[src/rtl/sgmii_rx_sync_pkg.sv]
// Shared constants and types for the SGMII receive synchroniser.
package sgmii_pcs_pkg;

    localparam logic [7:0] K28_5        = 8'hBC;
    localparam logic [1:0] GOOD_CGS_MAX = 2'd3;

    // Synchronisation states; LOS must stay at encoding 0.
    typedef enum logic [2:0] {
        ST_LOS  = 3'd0,
        ST_ACQ1 = 3'd1,
        ST_ACQ2 = 3'd2,
        ST_SA1  = 3'd3,
        ST_SA2  = 3'd4,
        ST_SA3  = 3'd5,
        ST_SA4  = 3'd6
    } sync_state_e;

    // Bit-slip sequencer phases.
    typedef enum logic [1:0] {
        SLIP_IDLE  = 2'd0,
        SLIP_PULSE = 2'd1,
        SLIP_BLANK = 2'd2
    } slip_phase_e;

    // A comma is an error-free K28.5.
    function automatic logic is_comma(input logic [7:0] cg, input logic ctrl, input logic inv);
        return (cg == K28_5) && ctrl && !inv;
    endfunction

endpackage

[src/rtl/sgmii_rx_sync_if.sv]
// Code-group bus between the SERDES/decoder wrapper, the synchroniser and the PCS.
interface sgmii_rx_sync_if;

    logic [7:0] i8_RxCodeGroup;
    logic       i_RxCodeCtrl;
    logic       i_RxCodeInvalid;
    logic       o_RxBitSlip;
    logic [7:0] o8_RxCodeGroup;
    logic       o_RxCodeCtrl;
    logic       o_RxCodeInvalid;
    logic       o_RxEven;
    logic       o_SyncStatus;
    logic [3:0] o4_SlipCnt;

    // Upstream side: supplies decoded code groups, observes the synchroniser.
    modport master (
        output i8_RxCodeGroup, i_RxCodeCtrl, i_RxCodeInvalid,
        input  o_RxBitSlip, o8_RxCodeGroup, o_RxCodeCtrl, o_RxCodeInvalid,
        input  o_RxEven, o_SyncStatus, o4_SlipCnt
    );

    // Synchroniser side.
    modport slave (
        input  i8_RxCodeGroup, i_RxCodeCtrl, i_RxCodeInvalid,
        output o_RxBitSlip, o8_RxCodeGroup, o_RxCodeCtrl, o_RxCodeInvalid,
        output o_RxEven, o_SyncStatus, o4_SlipCnt
    );

endinterface

[src/rtl/sgmii_rx_sync_bitslip_ctrl.sv]
// Comma search timer and bit-slip pulse/blanking sequencer with a modulo-10 slip count.
module lvds_bitslip_ctrl
    import sgmii_pcs_pkg::*;
#(
    parameter int unsigned SEARCH_WIN = 64,
    parameter int unsigned SLIP_HIGH  = 2,
    parameter int unsigned SLIP_WAIT  = 8
) (
    input  logic       clk_i,
    input  logic       rst_ni,
    input  logic       en_i,
    input  logic       comma_i,
    output logic       slip_o,
    output logic       busy_o,
    output logic [3:0] slip_cnt_o
);

    logic [9:0]  search_q, search_d;
    logic [5:0]  timer_q, timer_d;
    slip_phase_e phase_q, phase_d;
    logic        slip_q, slip_d;
    logic [3:0]  cnt_q, cnt_d;

    // Search timing and slip sequencing; disable aborts everything except the slip count.
    always_comb begin
        search_d = search_q;
        timer_d  = timer_q;
        phase_d  = phase_q;
        slip_d   = slip_q;
        cnt_d    = cnt_q;
        if (!en_i) begin
            search_d = '0;
            timer_d  = '0;
            phase_d  = SLIP_IDLE;
            slip_d   = 1'b0;
        end else begin
            unique case (phase_q)
                SLIP_IDLE: begin
                    if (comma_i) begin
                        search_d = '0;
                    end else if (search_q == 10'(SEARCH_WIN - 1)) begin
                        search_d = '0;
                        phase_d  = SLIP_PULSE;
                        timer_d  = 6'(SLIP_HIGH - 1);
                        slip_d   = 1'b1;
                        cnt_d    = (cnt_q == 4'd9) ? '0 : cnt_q + 4'd1;
                    end else begin
                        search_d = search_q + 10'd1;
                    end
                end
                SLIP_PULSE: begin
                    if (timer_q == '0) begin
                        phase_d = SLIP_BLANK;
                        timer_d = 6'(SLIP_WAIT - 1);
                        slip_d  = 1'b0;
                    end else begin
                        timer_d = timer_q - 6'd1;
                    end
                end
                SLIP_BLANK: begin
                    if (timer_q == '0) begin
                        phase_d  = SLIP_IDLE;
                        search_d = '0;
                    end else begin
                        timer_d = timer_q - 6'd1;
                    end
                end
                default: begin
                    phase_d = SLIP_IDLE;
                    slip_d  = 1'b0;
                end
            endcase
        end
    end

    // Sequencer registers.
    always_ff @(posedge clk_i or negedge rst_ni) begin
        if (!rst_ni) begin
            search_q <= '0;
            timer_q  <= '0;
            phase_q  <= SLIP_IDLE;
            slip_q   <= 1'b0;
            cnt_q    <= '0;
        end else begin
            search_q <= search_d;
            timer_q  <= timer_d;
            phase_q  <= phase_d;
            slip_q   <= slip_d;
            cnt_q    <= cnt_d;
        end
    end

    assign slip_o     = slip_q;
    assign busy_o     = (phase_q != SLIP_IDLE);
    assign slip_cnt_o = cnt_q;

endmodule

[src/rtl/sgmii_rx_sync.sv]
// SGMII receive code-group synchroniser: comma search with bit-slip, sync FSM, slot parity.
module sgmii_rx_sync
    import sgmii_pcs_pkg::*;
#(
    parameter int unsigned SEARCH_WIN = 64,
    parameter int unsigned SLIP_HIGH  = 2,
    parameter int unsigned SLIP_WAIT  = 8
) (
    input  logic              i_Clk,
    input  logic              i_ARst_L,
    input  logic              i_PllLocked,
    sgmii_rx_sync_if.slave    rx
);

    sync_state_e state_q, state_d;
    logic [1:0]  good_q, good_d;
    logic        even_q;
    logic [7:0]  cg_q;
    logic        ctrl_q, inv_q;
    logic        sync_status;

    logic comma, los, comma_acc, cur_even, cg_bad;
    logic slip_en, slip_busy, slip_pulse;
    logic [3:0] slip_cnt;

    assign comma     = is_comma(rx.i8_RxCodeGroup, rx.i_RxCodeCtrl, rx.i_RxCodeInvalid);
    assign los       = (state_q == ST_LOS);
    // Commas are ignored while a slip pulse or its blanking window is in progress.
    assign comma_acc = los && comma && !slip_busy;
    // An accepted LOS comma pins the slot to even; otherwise parity alternates.
    assign cur_even  = comma_acc || !even_q;
    assign cg_bad    = rx.i_RxCodeInvalid || (comma && !cur_even);
    assign slip_en   = los && i_PllLocked;

    lvds_bitslip_ctrl #(
        .SEARCH_WIN (SEARCH_WIN),
        .SLIP_HIGH  (SLIP_HIGH),
        .SLIP_WAIT  (SLIP_WAIT)
    ) u_slip (
        .clk_i      (i_Clk),
        .rst_ni     (i_ARst_L),
        .en_i       (slip_en),
        .comma_i    (comma),
        .slip_o     (slip_pulse),
        .busy_o     (slip_busy),
        .slip_cnt_o (slip_cnt)
    );

    // State, good-code-group counter and slot parity registers.
    always_ff @(posedge i_Clk or negedge i_ARst_L) begin
        if (!i_ARst_L) begin
            state_q <= ST_LOS;
            good_q  <= '0;
            even_q  <= 1'b0;
        end else begin
            state_q <= state_d;
            good_q  <= good_d;
            even_q  <= cur_even;
        end
    end

    // Next-state logic; a bad code group takes precedence over good_cgs reaching its limit.
    always_comb begin
        state_d = state_q;
        good_d  = good_q;
        if (!i_PllLocked) begin
            state_d = ST_LOS;
            good_d  = '0;
        end else begin
            unique case (state_q)
                ST_LOS:  if (comma_acc) state_d = ST_ACQ1;
                ST_ACQ1: begin
                    if (cg_bad)     state_d = ST_LOS;
                    else if (comma) state_d = ST_ACQ2;
                end
                ST_ACQ2: begin
                    if (cg_bad)     state_d = ST_LOS;
                    else if (comma) state_d = ST_SA1;
                end
                ST_SA1: begin
                    if (cg_bad) begin
                        state_d = ST_SA2;
                        good_d  = '0;
                    end
                end
                ST_SA2, ST_SA3, ST_SA4: begin
                    if (cg_bad) begin
                        good_d  = '0;
                        state_d = (state_q == ST_SA2) ? ST_SA3 :
                                  (state_q == ST_SA3) ? ST_SA4 : ST_LOS;
                    end else if (good_q == GOOD_CGS_MAX) begin
                        good_d  = '0;
                        state_d = (state_q == ST_SA4) ? ST_SA3 :
                                  (state_q == ST_SA3) ? ST_SA2 : ST_SA1;
                    end else begin
                        good_d  = good_q + 2'd1;
                    end
                end
                default: begin
                    state_d = ST_LOS;
                    good_d  = '0;
                end
            endcase
        end
    end

    // Sync flag decoded from the registered state so it lines up with the registered data.
    always_comb begin
        sync_status = 1'b0;
        unique case (state_q)
            ST_SA1, ST_SA2, ST_SA3, ST_SA4: sync_status = 1'b1;
            default:                        sync_status = 1'b0;
        endcase
    end

    // One-cycle data pipeline to the PCS.
    always_ff @(posedge i_Clk or negedge i_ARst_L) begin
        if (!i_ARst_L) begin
            cg_q   <= '0;
            ctrl_q <= 1'b0;
            inv_q  <= 1'b0;
        end else begin
            cg_q   <= rx.i8_RxCodeGroup;
            ctrl_q <= rx.i_RxCodeCtrl;
            inv_q  <= rx.i_RxCodeInvalid;
        end
    end

    assign rx.o8_RxCodeGroup  = cg_q;
    assign rx.o_RxCodeCtrl    = ctrl_q;
    assign rx.o_RxCodeInvalid = inv_q;
    assign rx.o_RxEven        = even_q;
    assign rx.o_SyncStatus    = sync_status;
    assign rx.o_RxBitSlip     = slip_pulse;
    assign rx.o4_SlipCnt      = slip_cnt;

endmodule
[src/flat_wrapper.sv]
// flat-port wrapper written by rule: the top's interface ports become plain ports
module sgmii_rx_sync_flat import sgmii_pcs_pkg::*;
#(
    parameter int unsigned SEARCH_WIN = 64,
    parameter int unsigned SLIP_HIGH  = 2,
    parameter int unsigned SLIP_WAIT  = 8
)
  (i_Clk, i_ARst_L, i_PllLocked, rx_i8_RxCodeGroup, rx_i_RxCodeCtrl, rx_i_RxCodeInvalid, rx_o_RxBitSlip, rx_o8_RxCodeGroup, rx_o_RxCodeCtrl, rx_o_RxCodeInvalid, rx_o_RxEven, rx_o_SyncStatus, rx_o4_SlipCnt);
  sgmii_rx_sync_if rx_i ();
  input  logic i_Clk;
  input  logic i_ARst_L;
  input  logic i_PllLocked;
  input wire logic [$bits(rx_i.i8_RxCodeGroup)-1:0] rx_i8_RxCodeGroup;
  input wire logic [$bits(rx_i.i_RxCodeCtrl)-1:0] rx_i_RxCodeCtrl;
  input wire logic [$bits(rx_i.i_RxCodeInvalid)-1:0] rx_i_RxCodeInvalid;
  output wire logic [$bits(rx_i.o_RxBitSlip)-1:0] rx_o_RxBitSlip;
  output wire logic [$bits(rx_i.o8_RxCodeGroup)-1:0] rx_o8_RxCodeGroup;
  output wire logic [$bits(rx_i.o_RxCodeCtrl)-1:0] rx_o_RxCodeCtrl;
  output wire logic [$bits(rx_i.o_RxCodeInvalid)-1:0] rx_o_RxCodeInvalid;
  output wire logic [$bits(rx_i.o_RxEven)-1:0] rx_o_RxEven;
  output wire logic [$bits(rx_i.o_SyncStatus)-1:0] rx_o_SyncStatus;
  output wire logic [$bits(rx_i.o4_SlipCnt)-1:0] rx_o4_SlipCnt;
  assign rx_i.i8_RxCodeGroup = rx_i8_RxCodeGroup;
  assign rx_i.i_RxCodeCtrl = rx_i_RxCodeCtrl;
  assign rx_i.i_RxCodeInvalid = rx_i_RxCodeInvalid;
  assign rx_o_RxBitSlip = rx_i.o_RxBitSlip;
  assign rx_o8_RxCodeGroup = rx_i.o8_RxCodeGroup;
  assign rx_o_RxCodeCtrl = rx_i.o_RxCodeCtrl;
  assign rx_o_RxCodeInvalid = rx_i.o_RxCodeInvalid;
  assign rx_o_RxEven = rx_i.o_RxEven;
  assign rx_o_SyncStatus = rx_i.o_SyncStatus;
  assign rx_o4_SlipCnt = rx_i.o4_SlipCnt;
  sgmii_rx_sync #(.SEARCH_WIN(SEARCH_WIN), .SLIP_HIGH(SLIP_HIGH), .SLIP_WAIT(SLIP_WAIT)) u_core (.i_Clk(i_Clk), .i_ARst_L(i_ARst_L), .i_PllLocked(i_PllLocked), .rx(rx_i));
endmodule
[config.mk]
export PLATFORM = ihp-sg13g2
export DESIGN_NAME = sgmii_rx_sync_flat
export DESIGN_NICKNAME = d
export VERILOG_FILES = /design/src/rtl/sgmii_rx_sync_pkg.sv /design/src/rtl/sgmii_rx_sync_if.sv /design/src/rtl/sgmii_rx_sync_bitslip_ctrl.sv /design/src/rtl/sgmii_rx_sync.sv /design/src/flat_wrapper.sv
export SDC_FILE = /design/constraint.sdc
export NUM_CORES = 1
export LEC_CHECK = 0
export ABC_AREA = 1
export ABC_CLOCK_PERIOD_IN_PS = 3860
export BUFFER_PORTS_ARGS = -buffer_cell sg13g2_buf_2
export CAP_MARGIN = 20
export CORE_ASPECT_RATIO = 0.75
export CORE_MARGIN = 20
export CORE_UTILIZATION = 60
export CTS_CLUSTER_DIAMETER = 60
export CTS_CLUSTER_SIZE = 7
export DETAILED_ROUTE_END_ITERATION = 10
export GPL_TIMING_DRIVEN = 1
export PLACE_DENSITY = 0.85
export RECOVER_POWER = 25
export SETUP_SLACK_MARGIN = 0.4
export SLEW_MARGIN = 20
export SYNTH_ARGS = -nofsm -noshare
export SYNTH_HDL_FRONTEND = slang
export SYNTH_HIERARCHICAL = 1
export SYNTH_SLANG_ARGS = --single-unit
export TNS_END_PERCENT = 50
[constraint.sdc]
create_clock -name i_Clk -period 3.86 [get_ports i_Clk]
set_clock_uncertainty 0.15 [all_clocks]
set_input_delay 0.386 -clock i_Clk [delete_from_list [all_inputs] [get_ports i_Clk]]
set_output_delay 0.386 -clock i_Clk [all_outputs]
set_load 0.03 [all_outputs]
[Word-level counts from Yosys, hierarchy flattened]
Index checks and enable logic that the tools add are counted.
Operators by class
  $add $sub $neg: 4
  equality and inequality tests: 26
  mux-type cells: 43
  bitwise gates (word level): 1
  reductions and logical operators: 26
Operators with widths (count)
  2-to-1 mux 10 bit: 4
  2-to-1 mux 3 bit: 13
  2-to-1 mux 6 bit: 5
  case mux 10 bit (2 select lines): 1
  2-to-1 mux 2 bit: 9
  != test 3 bit (second input constant): 6
  case mux 6 bit (3 select lines): 1
  AND reduction 4 bit: 4
  case mux 3 bit (5 select lines): 1
  != test 4 x 2 -> 1 bit (second input constant): 3
  case mux 2 bit (3 select lines): 2
  adder 10 x 1 -> 10 bit (second input constant): 1
  equality test 10 x 6 -> 1 bit (second input constant): 1
  equality test 3 bit (second input constant): 3
  equality test 8 bit (second input constant): 1
  equality test 3 x 2 -> 1 bit (second input constant): 2
  logical AND 1 bit: 6
  logical NOT 6 bit: 1
  OR reduction 3 bit: 2
  subtractor 6 x 1 -> 6 bit (second input constant): 1
  2-to-1 mux 1 bit: 5
  AND reduction 5 bit: 1
  adder 4 x 1 -> 4 bit (second input constant): 1
  equality test 2 bit (second input constant): 2
  18 further kinds: 24
Word-level totals
  register bits: 39
  input bits: 13
  output and inout bits: 17

[Longest topological paths before layout]
Gate-level depths: netlist (run 1).
  depth after elaboration: 12
  depth in mapped cells: 14
  depth with buffers taken out: 14

[By module]
The synthesis (run 1) kept the hierarchy.
By module, submodules not included
  lvds_bitslip_ctrl: times used 1, cells an instance 162, area an instance 2280.7 µm²
  sgmii_rx_sync: times used 1, cells an instance 84, area an instance 1346.3 µm²

[Worst setup path after synthesis (run 1)]
OpenSTA, ideal clock, no wires.
  path type: input-to-reg
  start point: input port rx_i8_RxCodeGroup[3]
  end point: register u_core.state_q[2]
  arrival: 1242 ps
  slack: 2348 ps
  cell stages on the path: 12
  path buffers: 0
  cell sequence: nand2_1 > nor2_2 > nand2_2 > nor2b_2 > nand3_1 > nand3_1 > nand2_2 > nor3_2 > nand2_2 > nor2b_1 > nand2_1 > nand2_1
Between the ends
  cells in the longest elaborated chain, start to end: 12
RTL lines
  start, declared: line flat_wrapper.sv:13  | input wire logic [$bits(rx_i.i8_RxCodeGroup)-1:0] rx_i8_RxCodeGroup;
  equality test 8 bit *: line sgmii_rx_sync_pkg.sv:27  | return (cg == K28_5) && ctrl && !inv;
  logical AND 1 bit * (2 in a row): line sgmii_rx_sync_pkg.sv:27
  via u_core.comma: line sgmii_rx_sync.sv:22  | logic comma, los, comma_acc, cur_even, cg_bad;
  logical AND 1 bit (2 in a row): line sgmii_rx_sync.sv:29  | assign comma_acc = los && comma && !slip_busy;
  logical OR 1 bit: line sgmii_rx_sync.sv:31  | assign cur_even = comma_acc || !even_q;
  logical NOT 1 bit: line sgmii_rx_sync.sv:32  | assign cg_bad = rx.i_RxCodeInvalid || (comma && !cur_even);
  logical AND 1 bit: line sgmii_rx_sync.sv:32
  logical OR 1 bit: line sgmii_rx_sync.sv:32
  2-to-1 mux 3 bit, on equally long branches: line sgmii_rx_sync.sv:87, sgmii_rx_sync.sv:73, sgmii_rx_sync.sv:77
  case mux 3 bit (5 select lines): line sgmii_rx_sync.sv:70  | unique case (state_q)
  2-to-1 mux 3 bit: line sgmii_rx_sync.sv:66  | if (!i_PllLocked) begin
  end signal, assigned: line sgmii_rx_sync.sv:56  | state_q <= state_d;
  end, declared: line sgmii_rx_sync.sv:15  | sync_state_e state_q, state_d;
The timed path passes the listed nets; every way through them passes the cells marked *.
A chain may end at the register's enable or synchronous reset.

[Final worst setup path (run 1)]
  start point: register u_core.state_q[1]
  end point: register u_core.u_slip.search_q[8]
Between the ends
  cells in the longest elaborated chain, start to end: 4
RTL lines
  logical NOT 3 bit *: line sgmii_rx_sync.sv:27  | assign los = (state_q == ST_LOS);
  logical AND 1 bit *: line sgmii_rx_sync.sv:33  | assign slip_en = los && i_PllLocked;
  via u_core.slip_en: line sgmii_rx_sync.sv:23  | logic slip_en, slip_busy, slip_pulse;
  != test 3 x 1 -> 1 bit (no line) or != test 3 bit (tied branches)
  AND reduction 2 bit (no line)
  end signal, assigned: line sgmii_rx_sync_bitslip_ctrl.sv:85  | search_q <= search_d;
  end, declared: line sgmii_rx_sync_bitslip_ctrl.sv:18  | logic [9:0] search_q, search_d;
Marks and branches as above.

==> metrics.csv, run 1 <==
stage;metric;value;unit
clock_tree;Root Driver;buf_4;
grt;vias in the first global route;1690;
cells_and_area;synth-to-layout area growth;11.31;%
logic_synthesis;top-area cell type share of the netlist area;52.68;%
routing;ANT nets after route;0;
clock_tree;CTS max path bufs;2;
clock_tree;CTS tree;done;
timing;relative slew slack;81.63;%
logic_synthesis;count of yosys warnings during synthesis;5;
job;MaxCap Viol Count;0;
clock_tree;clock network latency to the later pin of the worst-skew pair;0.23;ns
critical_path;CP arrival;1.63;ns
timing;Hold WS;0.1027;ns
logic_synthesis;area leader, netlist;dfrbpq_1;
timing;Slew Limit Fails;0;
placement;gp weighted congestion;0.5390;
cells_and_area;Reg area;1911;um2
grt;initial antenna violation count;0;
clock_tree;Num CTS Buffers;9;
logic_synthesis;Post-synth top cells;nand2_1, dfrbpq_1, inv_1;
critical_path;Crit path max-delay family;simple AND/OR/NAND/NOR gates;
grt;first-pass GRT wire length;10.15;mm
grt;total global-route track usage;6.588;%
routing;highest metal used;Metal4;
routing;DRT Wirelength;6.112;mm
logic_synthesis;Yosys cell types;23;
clock_tree;# resized after CTS;0;
floorplan;TAP cells;0;
floorplan;core box area;5737;um2
critical_path;startpoint types;register;
grt;GRT Residual Overflow;0;
worst_hold_path;Hold Crit Depth;1;
routing;Routed Metal2 length;3.147;mm
floorplan;area of the die;13930;um2
floorplan;Die X;129.8;um
critical_path;CP bufs+invs;1;
clock_tree;Clock Pin Slew Worst Setup and Hold Paths;0.04;ns
routing;Metal3 Wirelength;2.779;mm
clock_tree;CTS H-Tree Depth;3;
cells_and_area;ANT cells;0;
logic_synthesis;Area contributors post-synth;dfrbpq_1, nand2_1, a21oi_1;
critical_path;CP Class;register to register;
routing;DRC violations left;0;
routing;Initial DRT Pass Iterations;4;
critical_path;critical path depth;8;
floorplan;chip height;107.3;um
critical_path;R2R depth;8;
logic_synthesis;Synth Flop Type;dfrbpq_1;
routing;drt wl/cell;21.08;um
logic_synthesis;syn_nets;259;
placement;final HPWL from detailed placement;4.927;mm
logic_synthesis;register area share after synthesis;52.68;%
grt;pin count of the biggest net entering global routing;9;
timing;final worst path period share;43.19;%
cells_and_area;fraction of layout cells with a size suffix above 1;17.59;%
critical_path;CP peak stage delay;0.40;ns
critical_path;Critical Path Fanout Max;8;
timing;final setup vio count;0;
timing;Fin Setup TNS;0;ns
power;peak supply drop;2.705;mV
timing;Worst-Margin Slew;0.4607;ns
routing;DR vias/cell;5.845;
logic_synthesis;Mapped Avg Cell Area;14.74;um2
timing;max-fanout violation count;0;
floorplan;Initial Util;63.22;%
routing;Iteration-0 DRC Markers;127;
critical_path;slowest CP cell;nor3_1;
timing;FMAX;599.8;MHz
clock_tree;post-CTS setup buffers;0;
worst_hold_path;Worst Hold Class;input port to register;
cells_and_area;fillers;290;
cells_and_area;Multi-input gate area;1506;um2
routing;Vias;1695;
clock_tree;clock sink count;39;
critical_path;Cell Chain, Critical Path;nor2_1, nand2_1, nor2_1, inv_1, nor3_1, nor2b_1, nand3_1, nand2_1;
critical_path;worst endpoint required time;3.82;ns
power;Pwr Density;223.9;nW/um2
placement;# port buffers;29;
power;Leak;0.1227;uW
floorplan;site row count;17;
floorplan;I/O pin cnt;30;
logic_synthesis;#FFs+latches synth;39;
timing;minimum clock period;1.667;ns
cells_and_area;fin nets;304;
critical_path;Crit. End Element;register;
timing;Final Hold Fails;0;
timing;RSZ-0062 raised after global routing;no;
routing;Metal4 WL;185;um
outcome;status;completed;
logic_synthesis;Synth Cell Area;3627;um2
clock_tree;cts hold-fix bufs;0;
logic_synthesis;cell with the most instances after synthesis;nand2_1;
logic_synthesis;Mapped Cells;246;
## metal layers
layer   GRT usage, %  vias to the layer above
Metal3         10.33                       43
Metal5             0                        -
Metal4        0.1443                        0
Metal1             -                      905
Metal2         17.03                      747
## cells in the final DEF, fill, tap and decap left out, drive strengths merged
cell    Yosys  final
a22oi       1      1
nand4       4      4
buf         1     44
nor2       32     32
nor2b       8      8
nor3        4      4
a21oi      25     25
inv        34     35
nor4        2      2
xor2        1      1
nand3b      1      1
nand2b      4      4
o21ai       9      9
nand3      13     13
dfrbpq     39     39
xnor2       4      4
nand2      64     64
## where the power goes
group          internal (uW)  switching [uW]
combinational           50.3            87.9
clock                   86.0            84.4
sequential               580            15.1
## through the flow
step | area, um2 | util, % | setup slack [ns] | std cells | power, uW
floorplan | 3627 | - | 2.348 | 246 | 698.0
global placement | 3919 | 68.31 | 2.124 | 280 | 734.2
detailed placement | 3919 | 68.31 | 2.057 | 280 | 739.7
CTS | 4055 | 70.68 | 2.196 | 290 | 907.2
global route | 4037 | 70.37 | 1.990 | 290 | 940.8
finish | 4037 | 70.37 | 2.193 | 290 | 903.7
## worst paths after layout
kind,start,to,slack [ns]
max,u_core/state_q[1]$_DFFE_PN0P_,u_core/u_slip/search_q[8]$_DFFE_PN0P_,2.19
max in group asynchronous,i_ARst_L,u_core/u_slip/search_q[9]$_DFFE_PN0P_,2.54
min,rx_i8_RxCodeGroup[6],u_core/rx.o8_RxCodeGroup[6]$_DFF_PN0_,0.10
max reg2reg,u_core/state_q[1]$_DFFE_PN0P_,u_core/u_slip/search_q[8]$_DFFE_PN0P_,2.19
min reg2reg,u_core/rx.o_RxEven$_DFF_PN0_,u_core/rx.o_RxEven$_DFF_PN0_,0.14
min in group asynchronous,i_ARst_L,u_core/rx.o8_RxCodeGroup[7]$_DFF_PN0_,0.29
## layout make-up
cell class	count	area share [%]
clock buffer	9	3.236
clock inverter	1	0.1348
inverter	34	4.854
multi-input combinational	172	37.30
sequential	39	47.33
timing repair buffer	35	7.146
## kinds of logic (layout without fill, tap and decap cells)
family,count (synthesis),after routing,share of synthesized area (%)
buf+inv,35,79,5.803
xor+xnor,5,5,2.001
flops,39,39,52.68
compound gates,35,35,8.803
simple gates,132,132,30.72
## registers in the layout (all words and copies together), names as in the netlist
register,cells
u_core/u_slip/search_q,10
u_core/rx.o8_RxCodeGroup,8
u_core/u_slip/timer_q,6
u_core/u_slip/slip_cnt_o,4
u_core/state_q,3
u_core/good_q,2
u_core/u_slip/phase_q,2
u_core/rx.o_RxCodeCtrl,1
u_core/rx.o_RxCodeInvalid,1
u_core/rx.o_RxEven,1
u_core/u_slip/slip_o,1
## worst reg2reg max path, delay by kind of cell, from the launching register on
family	cells	stage delay [ns]
buf+inv	1	0.12
flops	1	0.21
simple gates	7	1.05
Note: power is estimated with default switching activity, not from simulation.
==> run 2, diff against run 1 <==
--- a/config.mk
+++ b/config.mk
@@ -5,18 +5,18 @@
 export SDC_FILE = /design/constraint.sdc
 export NUM_CORES = 1
 export LEC_CHECK = 0
-export ABC_AREA = 1
-export ABC_CLOCK_PERIOD_IN_PS = 3860
+export ABC_AREA = 0
+export ABC_CLOCK_PERIOD_IN_PS = 1700
 export BUFFER_PORTS_ARGS = -buffer_cell sg13g2_buf_2
 export CAP_MARGIN = 20
 export CORE_ASPECT_RATIO = 0.75
 export CORE_MARGIN = 20
-export CORE_UTILIZATION = 60
+export CORE_UTILIZATION = 58
 export CTS_CLUSTER_DIAMETER = 60
 export CTS_CLUSTER_SIZE = 7
 export DETAILED_ROUTE_END_ITERATION = 10
 export GPL_TIMING_DRIVEN = 1
-export PLACE_DENSITY = 0.85
+export PLACE_DENSITY = 0.81
 export RECOVER_POWER = 25
 export SETUP_SLACK_MARGIN = 0.4
 export SLEW_MARGIN = 20
==> constraint.sdc (replaced) <==
create_clock -name i_Clk -period 1.7 [get_ports i_Clk]
set_clock_uncertainty 0.15 [all_clocks]
set_input_delay 0.17 -clock i_Clk [delete_from_list [all_inputs] [get_ports i_Clk]]
set_output_delay 0.17 -clock i_Clk [all_outputs]
set_load 0.03 [all_outputs]
==> run 2 against run 1 <==
  * First-iteration DRC count increased by 18%
  * Die area increased by 12%
  * Non-clock buffer count increased by 47
  * Via count increased by 29%
  * Worst setup slack got worse by 1.9 ns
  * Critical path type unchanged
  * Largest cell class is now multi-input combinational cells
==> metrics.csv, run 2 <==
stage;metric;value;unit;change
routing;ANT nets after route;0;;unchanged
timing;minimum clock period;1.413;ns;-0.2545 ns
clock_tree;CTS max path bufs;2;;unchanged
grt;initial antenna violation count;0;;unchanged
critical_path;worst endpoint required time;1.65;ns;-2.17 ns
logic_synthesis;Mapped Avg Cell Area;16.34;um2;+11%
clock_tree;CTS tree;done;;
timing;final worst path period share;83.10;%;+40 points
timing;Hold WS;0.04128;ns;-0.06146 ns
grt;first-pass GRT wire length;13.50;mm;+33%
grt;GRT Residual Overflow;0;;unchanged
clock_tree;Root Driver;buf_4;;
cells_and_area;fin nets;348;;+14%
floorplan;area of the die;15550;um2;+12%
floorplan;chip height;113.1;um;+5.4%
clock_tree;CTS H-Tree Depth;3;;unchanged
power;Pwr Density;358.4;nW/um2;+60%
timing;relative slew slack;87.00;%;+5.4 points
cells_and_area;ANT cells;0;;unchanged
floorplan;I/O pin cnt;30;;unchanged
cells_and_area;Most flops, register;u_core/u_slip/search_q;;
critical_path;CP arrival;1.37;ns;-0.26 ns
grt;pin count of the biggest net entering global routing;9;;unchanged
logic_synthesis;Area contributors post-synth;dfrbpq_1, o21ai_1, a21oi_1;;
grt;vias in the first global route;2130;;+26%
logic_synthesis;Yosys cell types;42;;+83%
logic_synthesis;#FFs+latches synth;39;;unchanged
logic_synthesis;syn_nets;266;;+2.7%
logic_synthesis;count of yosys warnings during synthesis;5;;unchanged
critical_path;reg2reg setup slack;0.29;ns;-1.91 ns
cells_and_area;fillers;293;;+1.0%
placement;final HPWL from detailed placement;5.620;mm;+14%
clock_tree;clock network latency to the later pin of the worst-skew pair;0.22;ns;about the same
cells_and_area;synth-to-layout area growth;18.60;%;
routing;Vias;2188;;+29%
worst_hold_path;Min-Delay Startpoint;i_PllLocked;;
timing;Fin Setup TNS;0;ns;unchanged
clock_tree;clock sink count;39;;unchanged
job;MaxCap Viol Count;0;;unchanged
cells_and_area;commonest non-fill, non-tap cells in the layout;buf_1, dfrbpq_1, o21ai_1;;
power;peak supply drop;2.839;mV;+5.0%
critical_path;CP Class;register to register;;
routing;DRT Wirelength;8.430;mm;+38%
routing;drt wl/cell;25.24;um;+20%
cells_and_area;Final Util;74.34;%;+4.0 points
floorplan;core box area;6597;um2;+15%
critical_path;Crit. End Element;register;;
worst_hold_path;Hold Crit Depth;3;;+2
timing;max-fanout violation count;0;;unchanged
cells_and_area;Largest register FFs;10;;unchanged
routing;DR vias/cell;6.551;;+12%
logic_synthesis;Synth Flop Type;dfrbpq_1;;
critical_path;FF-to-FF Start;u_core/u_slip/phase_q[0]$_DFFE_PN0P_;;
placement;# port buffers;29;;unchanged
timing;Worst-Margin Slew;0.3260;ns;-0.1347 ns
critical_path;startpoint types;register;;
cells_and_area;most common cell after layout, fill and taps aside;buf_1;;
grt;total global-route track usage;7.654;%;+1.1 points
logic_synthesis;area leader, netlist;dfrbpq_1;;
power;Leak;0.1387;uW;+13%
logic_synthesis;register area share after synthesis;46.21;%;-6.5 points
critical_path;endpoint of the worst register-to-register path;u_core/state_q[1]$_DFFE_PN0P_;;
logic_synthesis;top-area cell type share of the netlist area;46.21;%;-6.5 points
logic_synthesis;Mapped Cells;253;;+2.8%
timing;Final Hold Fails;0;;unchanged
clock_tree;Clock Pin Slew Worst Setup and Hold Paths;0.05;ns;about the same
worst_hold_path;worst hold endpoint;u_core/state_q[0]$_DFFE_PN0P_;;
routing;DRC violations left;0;;unchanged
clock_tree;Num CTS Buffers;9;;unchanged
worst_hold_path;Worst Hold Class;input port to register;;
timing;RSZ-0062 raised after global routing;yes;;
placement;gp weighted congestion;0.5315;;-1.4%
logic_synthesis;Post-synth top cells;dfrbpq_1, o21ai_1, a21oi_1, nand2_1, inv_1;;
logic_synthesis;Synth Cell Area;4135;um2;+14%
floorplan;Die X;137.5;um;+5.9%
timing;FMAX;707.9;MHz;+18%
logic_synthesis;cell with the most instances after synthesis;dfrbpq_1;;
outcome;status;completed;;
timing;final setup vio count;0;;unchanged
floorplan;TAP cells;0;;unchanged
timing;Slew Limit Fails;0;;unchanged
critical_path;Critical Path Fanout Max;4;;-4
floorplan;site row count;18;;+1
floorplan;Initial Util;62.68;%;-0.54 points
routing;Initial DRT Pass Iterations;4;;unchanged
cells_and_area;fraction of layout cells with a size suffix above 1;22.16;%;+4.6 points
routing;Iteration-0 DRC Markers;150;;+18%
critical_path;R2R depth;10;;+2
run 2: how the worst max path moves through the flow:
stage | from | end | slack, ns | cells after the start
detailed placement | rx_i_RxCodeCtrl | u_core/u_slip/slip_cnt_o[0]$_DFFE_PN0P_ | 0.15 | 8
floorplan | u_core/u_slip/phase_q[1]$_DFFE_PN0P_ | u_core/state_q[2]$_DFFE_PN0P_ | 0.30 | 9
global placement | rx_i8_RxCodeGroup[1] | u_core/u_slip/slip_cnt_o[0]$_DFFE_PN0P_ | 0.17 | 8
CTS | u_core/state_q[2]$_DFFE_PN0P_ | u_core/u_slip/slip_cnt_o[2]$_DFFE_PN0P_ | 0.34 | 8
finish | u_core/u_slip/phase_q[0]$_DFFE_PN0P_ | u_core/state_q[1]$_DFFE_PN0P_ | 0.29 | 10
global route | u_core/u_slip/phase_q[0]$_DFFE_PN0P_ | u_core/state_q[1]$_DFFE_PN0P_ | 0.22 | 10
run 2: repair_timing:
action,4_1_cts,5_1_grt
setup buffers,20,5
gates cloned,0,0
hold endpoints to repair,10,0
setup endpoints to repair,27,29
pin swaps,12,14
hold buffers,10,0
resized for setup,12,10
run 2: final cells by class:
class | count | area [um2] | share of cell area (%)
multi-input combinational | 186 | 1963 | 40.03
sequential | 39 | 1920 | 39.14
inverter | 17 | 101.6 | 2.072
timing repair buffer | 82 | 783.8 | 15.98
clock inverter | 1 | 5.443 | 0.1110
clock buffer | 9 | 130.6 | 2.664
run 2: power by group:
group	switching, uW	internal [uW]	total [uW]
registers	9.37	1250	1260
logic	60.2	41.9	102
clock network	200	196	395
total	269	1490	1760
run 2: critical path: stages (launching register included):
cell	delay [ns]
dfrbpq_2	0.19
nor2_2	0.09
inv_4	0.04
or4_1	0.18
buf_2	0.10
nand2_2	0.05
o21ai_1	0.06
a221oi_1	0.17
buf_2	0.14
nand3b_1	0.08
o21ai_1	0.06
run 2: cell families after synthesis:
kind of cell / count (synthesis) / share of synthesized area [%]
buffers and inverters: 28 / 7.460
multiplexers: 4 / 1.799
AO/OA/AOI/OAI: 67 / 16.45
XOR/XNOR: 7 / 2.457
AND/OR/NAND/NOR: 108 / 25.63
flip-flops: 39 / 46.21
run 2: stage by stage:
step           instances  instance area [um2]  power (uW)  setup WS [ns]
6_report             334                 4904        1758         0.2873
5_1_grt              334                 4904        1810         0.2170
4_1_cts              329                 4859        1763         0.3374
3_5_place_dp         289                 4335        1357         0.1499
3_3_place_gp         289                 4335        1353         0.1689
2_1_floorplan        253                 4151        1313         0.3029
run 2: routing by layer:
layer   vias up  global-route usage [%]  routed length, um
Metal1     1092                       -                  -
Metal2      987                   20.91               4464
Metal3      107                   11.19               3428
Metal4        2                       0                532
Metal5        -                       0                  4
